[src/rtl/fir_stream_controller.sv]
//------------------------------------------------------------------------------
// Module   : fir_stream_controller
// Purpose  : Sequences a FIR tap chain from a valid/ready sample stream.
// Revision : 1.0 - initial release
//------------------------------------------------------------------------------
`default_nettype none

module fir_stream_controller #(
    parameter int N      = 32,
    parameter int TAPS   = 8,
    parameter int SETTLE = 2,
    parameter int CNT_W  = 16
) (
    input  logic             clk,
    input  logic             rst,
    input  logic [N-1:0]     s_data,
    input  logic             s_valid,
    output logic             s_ready,
    output logic [N-1:0]     m_data,
    output logic             m_valid,
    input  logic             m_ready,
    output logic [N-1:0]     chain_x,
    output logic             chain_ena,
    input  logic [N-1:0]     chain_y,
    input  logic             flush,
    output logic             busy,
    output logic [CNT_W-1:0] sample_count
);

    // One counter serves both the settle wait and the flush length.
    localparam int C_CMAX = (TAPS > SETTLE) ? TAPS : SETTLE;
    localparam int C_CW   = (C_CMAX > 1) ? $clog2(C_CMAX) : 1;

    typedef enum logic [1:0] {
        ST_IDLE   = 2'd0,
        ST_SETTLE = 2'd1,
        ST_FLUSH  = 2'd2
    } state_t;

    state_t            state_q, state_d;
    logic [C_CW-1:0]   cnt_q, cnt_d;
    logic [N-1:0]      chain_x_q, chain_x_d;
    logic [N-1:0]      m_data_q, m_data_d;
    logic              m_valid_q, m_valid_d;
    logic [CNT_W-1:0]  count_q, count_d;
    logic              w_capture;

    assign w_capture = (state_q == ST_SETTLE) && (cnt_q == '0) && (!m_valid_q || m_ready);

    always_comb begin
        state_d   = state_q;
        cnt_d     = cnt_q;
        chain_x_d = chain_x_q;
        m_data_d  = m_data_q;
        m_valid_d = m_valid_q;
        count_d   = count_q;

        if (m_valid_q && m_ready) begin
            m_valid_d = 1'b0;
        end

        case (state_q)
            ST_IDLE: begin
                if (flush) begin
                    state_d   = ST_FLUSH;
                    cnt_d     = C_CW'(TAPS - 1);
                    chain_x_d = '0;
                end else if (s_valid) begin
                    state_d   = ST_SETTLE;
                    cnt_d     = C_CW'(SETTLE - 1);
                    chain_x_d = s_data;
                end
            end
            ST_SETTLE: begin
                if (cnt_q != '0) begin
                    cnt_d = cnt_q - C_CW'(1);
                end else if (w_capture) begin
                    m_data_d  = chain_y;
                    m_valid_d = 1'b1;
                    count_d   = count_q + CNT_W'(1);
                    state_d   = ST_IDLE;
                end
            end
            ST_FLUSH: begin
                if (cnt_q == '0) begin
                    state_d = ST_IDLE;
                end else begin
                    cnt_d = cnt_q - C_CW'(1);
                end
            end
            default: begin
                state_d = ST_IDLE;
            end
        endcase
    end

    always_ff @(posedge clk) begin
        if (!rst) begin
            state_q   <= ST_IDLE;
            cnt_q     <= '0;
            chain_x_q <= '0;
            m_data_q  <= '0;
            m_valid_q <= 1'b0;
            count_q   <= '0;
        end else begin
            state_q   <= state_d;
            cnt_q     <= cnt_d;
            chain_x_q <= chain_x_d;
            m_data_q  <= m_data_d;
            m_valid_q <= m_valid_d;
            count_q   <= count_d;
        end
    end

    // Strobe is suppressed while reset is held so an aborted capture never shifts.
    assign chain_ena    = rst && (w_capture || (state_q == ST_FLUSH));
    assign s_ready      = (state_q == ST_IDLE) && !flush;
    assign busy         = (state_q != ST_IDLE);
    assign chain_x      = chain_x_q;
    assign m_data       = m_data_q;
    assign m_valid      = m_valid_q;
    assign sample_count = count_q;

endmodule

`default_nettype wire

[config.mk]
export PLATFORM = ihp-sg13g2
export DESIGN_NAME = fir_stream_controller
export DESIGN_NICKNAME = d
export VERILOG_FILES = /design/src/rtl/fir_stream_controller.sv
export SDC_FILE = /design/constraint.sdc
export NUM_CORES = 1
export LEC_CHECK = 0
export BUFFER_PORTS_ARGS = -buffer_cell sg13g2_buf_2
export CELL_PAD_IN_SITES_DETAIL_PLACEMENT = 1
export CELL_PAD_IN_SITES_GLOBAL_PLACEMENT = 2
export CORE_MARGIN = 25
export CORE_UTILIZATION = 34
export DETAILED_ROUTE_END_ITERATION = 7
export PLACE_DENSITY = 0.85
export SLEW_MARGIN = 0
export SYNTH_ARGS = -nofsm -noshare
export SYNTH_HDL_FRONTEND = slang
export SYNTH_SLANG_ARGS = --single-unit
[constraint.sdc]
create_clock -name clk -period 1.4 [get_ports clk]
set_input_delay 0.21 -clock clk [delete_from_list [all_inputs] [get_ports clk]]
set_output_delay 0.21 -clock clk [all_outputs]
set_load 0.03 [all_outputs]
### Yosys cells after proc, flatten, opt, wreduce, memory -nomap -nowiden

Index checks and enable logic that the tools add are counted.

| cells by class | value |
|---|---|
| div/mod/pow operators | 0 |
| eq/ne operators | 8 |
| reductions and logical operators | 19 |
| muxes and demuxes | 17 |
| multiply operators | 0 |
| add/subtract/negate cells | 2 |
| order comparisons | 0 |
| shift operators | 0 |
| bitwise operators | 1 |

Operator list:

| kind | number |
|---|---|
| 32-bit two-way mux | 2 |
| 16-bit by 1-bit adder with 16-bit output (second input constant) | 1 |
| 3-bit two-way mux | 4 |
| 2-bit two-way mux | 5 |
| 3-bit one-hot mux with 3 select lines | 1 |
| 2-bit inequality test (second input constant) | 4 |
| 4-bit AND reduction | 2 |
| 2-bit one-hot mux with 3 select lines | 1 |
| 3-bit nonzero test | 2 |
| 1-bit logical AND | 5 |
| 1-bit two-way mux | 4 |
| 2-bit nonzero test | 2 |
| 3-bit logical NOT | 1 |
| 3-bit inequality test (second input constant) | 1 |
| 3-bit AND reduction | 1 |
| 3-bit by 1-bit subtractor with 3-bit output (second input constant) | 1 |
| 2-bit by 1-bit equality test with 1-bit output (second input constant) | 1 |
| 2-bit equality test (second input constant) | 1 |
| 1-bit logical NOT | 2 |
| 2-bit logical NOT | 1 |
| 1-bit logical OR | 2 |
| 2-bit by 1-bit inequality test with 1-bit output (second input constant) | 1 |
| 2-bit AND reduction | 1 |
| 1-bit inverter | 1 |

| storage, ports and cells | value |
|---|---|
| latch bits | 0 |
| memory bits (read-only) | 0 |
| bits in writable memories | 0 |
| memories kept | 0 |
| output and inout bits | 84 |
| register bits after elaboration | 86 |

### Longest topological paths before layout

| logic depth | value |
|---|---|
| depth in word-level cells | 6 |
| depth in mapped cells | 6 |
| depth with buffers taken out | 5 |

### Least setup slack after synthesis

OpenSTA, ideal clock, no wires.

| timing path | value |
|---|---|
| path kind | register to register |
| start | reg count_q[6] (netlist: sample_count[6]) |
| end | reg count_q[15] (netlist: sample_count[15]) |
| stages on the path, launching flop included | 5 |
| setup slack | 0.258 ns |
| required time | 1.278 ns |
| period minus slack after synthesis | 1.142 ns |
| data arrival time | 1.020 ns |
| cell sequence | dfrbpq_1 and4_1 nand4_1 nor4_1 mux2_1 |

| on the way | value |
|---|---|
| word-level cells in the longest chain between the ends | 1 |

Ends and longest elaborated chain:

| element | RTL line | source |
|---|---|---|
| start: declaration | 45 | `logic [CNT_W-1:0] count_q, count_d;` |
| start signal: assignment | 111 | `count_q <= count_d;` |
| 16-bit by 1-bit adder with 16-bit output | 80 | `count_d = count_q + CNT_W'(1);` |

No other way between the ends.
A chain may end at the register's enable or synchronous reset.

### Final worst setup path

| timing path | value |
|---|---|
| start | reg cnt_q[0] |
| end | reg count_q[3] (netlist: sample_count[3]) |

| on the way | value |
|---|---|
| word-level cells in the longest chain between the ends | 4 |
| elaborated cells between the ends (all ways) | 6 |
| those cells by class | bitwise (1); reduce/logical (5) |

Ends and longest elaborated chain:

| element | RTL line | source |
|---|---|---|
| start: declaration | 41 | `logic [C_CW-1:0] cnt_q, cnt_d;` |
| start signal: assignment | 107 | `cnt_q <= cnt_d;` |
| 3-bit logical NOT | 48 | `assign w_capture = (state_q == ST_SETTLE) && (cnt_q == '0) && (!m_valid_q \|\| m_ready);` |
| 1-bit logical AND (2 in series) | 48 |  |
| 3-bit AND reduction (no source line) * | -- |  |

Mark *: on every way between the ends. The rest lies on a longest branch, timed or not.

==> impl_metrics.ini <==
[clock_tree]
cts_tree = built
clk_pin_slew_ns = 0.03
cts_buffers = 17
htree_levels = 4
clock_latency_ns = 0.29
cts_buffer_depth = 2
holdBufCountCts = 0
cts.sinks = 86
clock-root-buffer = buf_8

[pwr]
switching_share_pct = 18.3
total_power_mw = 6.70
share_seq_of_total_power_pct = 52.4
p_clk_share_pct = 37.9
combPwrFrac_pct = 9.7
p_int_mw = 5.48
ir_drop_uv = 5580
p_sw_mw = 1.22
p_leak_nw = 677
powerDensity_nw_per_um2 = 650

[floorplanning]
ios = 153
die_x_um = 197
num_rows = 38
dieArea_um2 = 39000
n_tap_cell = 0
start_util_pct = 35.0
dieHeight_um = 197
coreArea_um2 = 21100

[finish]
antenna_cells = 0
final_util_pct = 48.9
final_nets = 729
area_delta_synth_final_pct = 39.5
drive_gt1_share_pct = 27.8

[placement]
hpwl_um = 15100
pre_cts_ws_ns = 0.114
gp_congestion = 0.568
io_buffer_count = 152

[global_route]
grt_pass1_wl_um = 27700
antenna_found_initial = 0
grt_overflow_total = 0
track_usage_pct = 6.37
grt_pass1_vias = 3748
grt_max_degree = 17

[setup_path]
crit_path_start_kind = flop
crit_start = cnt_q[0]$_SDFFE_PN0P_
reg2reg_slack_ns = 0.11
critPathRequiredTime_ns = 1.57
arrival_ns = 1.45
max_stage_delay_ns = 0.21
path_common_cell = buf_2
r2r_cells = 8
crit_path_max_fanout = 8
slowest_stage = dfrbpq_1
endpoint_kind = flop
r2r_start = cnt_q[0]$_SDFFE_PN0P_
path_cells = nor3_2 -> buf_2 -> nand4_1 -> buf_4 -> buf_1 -> buf_2 -> or3_1 -> a21oi_1
critical_path_class = reg -> reg
r2r_end = sample_count[3]$_SDFFE_PN0P_

[routing]
routed_via_density = 5.06
final_antenna_net_count = 0
vias = 3383
first_pass_iters = 4
drt_iter0_markers = 113
routed_wl_um = 18400
routedWlPerCell_um = 27.5
drc_errors = 0

[sta]
period_minus_slack_ns = 1.29
whs_ns = 0.104
drv_slew = 0
hold_viol = 0
drv_fanout = 1
fmax_mhz = 778
maxSlewHeadroom_pct = 91.2
fin_crit_sh_pct = 91.9
layout_setup_ws_ns = 0.114
rsz0062_at_grt = false
tns_ns = 0
fin_worst_skew_ns = 0.00214
setup-violations-final = 0
tightestPinTransition_ns = 0.222

[logic_synthesis]
synth_cells = 381
synth_top_area_share_pct = 57.0
synthTopCellsByCount = dfrbpq_1 (86), mux2_1 (42), a21oi_1 (41), and2_1 (41), nand2_1 (40)
synthesis.area_um2 = 7390
avgSynthCellArea_um2 = 19.4
synth-main-ff-cell = dfrbpq_1
yosysMostFrequentCell = dfrbpq_1
ys_seq_elements = 86
ys_warn_count = 1
ys_types = 29
seq_area_frac_synth_pct = 57.0
synthTopCellsByArea = dfrbpq_1 (57%), mux2_1 (10%), nand3b_1 (5.7%)
synth_area_leader_cell = dfrbpq_1

[worst_hold_path]
min_from = s_data[7]
hold_end = chain_x[7]$_SDFFE_PN0P_
whs_path_depth = 3
hp-class = in -> reg

[run]
maxCapViolCount = 0

[outcome]
outcome = complete, but fails checks
violations = fanout limit
## stage by stage
stage,instance area [um2],instances
floorplan,8010,466
global placement,9450,638
detailed placement,9450,638
CTS,10300,666
global route,10300,668
finish,10300,668
## cell usage in the layout, fill, tap and decap left out, types with 6 or more instances in the layout
cell type and count:
buf_2 160, dfrbpq_1 86, tiehi 86, mux2_1 42
and2_1 41, a21oi_1 40, nand2_1 40, buf_1 38
nand3b_1 33, nor2_1 19, inv_1 18, buf_16 16
nand2b_1 7, nor3_1 6
## registers in the layout, indices dropped and copies added, names as in the netlist
register / count
m_data: 32
sample_count: 16
state_q: 2
chain_x: 32
cnt_q: 3
m_valid: 1
## timing repair
action                     4_1_cts  5_1_grt
setup endpoints to repair        1       23
setup buffers                    1        2
pin swaps                        2        2
resized for setup                2        3
## layout make-up
type | count | area (um2)
clock inverter | 10 | 54.4
clock buffer | 17 | 749
inverter | 8 | 43.5
sequential | 86 | 4210
tie | 86 | 624
multi-input combinational | 259 | 2830
fill | 1436 | 10800
timing repair buffer | 202 | 1790
## per-layer routing
layer / global-route usage, % / vias up / wire length, um
Metal1: - / 1846 / -
Metal2: 16.7 / 1517 / 10600
Metal3: 9.54 / 20 / 7760
Metal4: 0 / 0 / 45
Metal5: 0 / - / 0
## cells by family after synthesis
group                  share of synthesized area, %
XOR/XNOR                                      0.785
AO/OA/AOI/OAI                                  5.87
flip-flops                                     57.0
multiplexers                                   10.3
buffers and inverters                          4.64
other                                        0.0982
AND/OR/NAND/NOR                                21.3
## worst max-delay path: cells and delay by family (launching register included)
| family | cells | cell delay (ns) |
|---|---|---|
| DFF | 1 | 0.21 |
| and+or+nand+nor | 3 | 0.39 |
| buffers and inverters | 4 | 0.48 |
| AOI/OAI and AO/OA | 1 | 0.07 |
## how the worst max path moves through the flow
stage | endpoint | cells past startpoint
finish | sample_count[3]$_SDFFE_PN0P_ | 8
global route | chain_ena | 5
CTS | chain_ena | 5
detailed placement | chain_x[9]$_SDFFE_PN0P_ | 7
global placement | chain_x[5]$_SDFFE_PN0P_ | 7
floorplan | sample_count[15]$_SDFFE_PN0P_ | 4
## power by group through the flow
stage	logic (mW)	registers, mW	clock network [mW]
after floorplan	0.323	3.62	0
after global placement	0.618	3.54	0
after detailed placement	0.632	3.54	0
after CTS	0.643	3.51	2.61
after global routing	0.717	3.52	2.70
final	0.651	3.51	2.54
(Power assumes the default switching activity.)
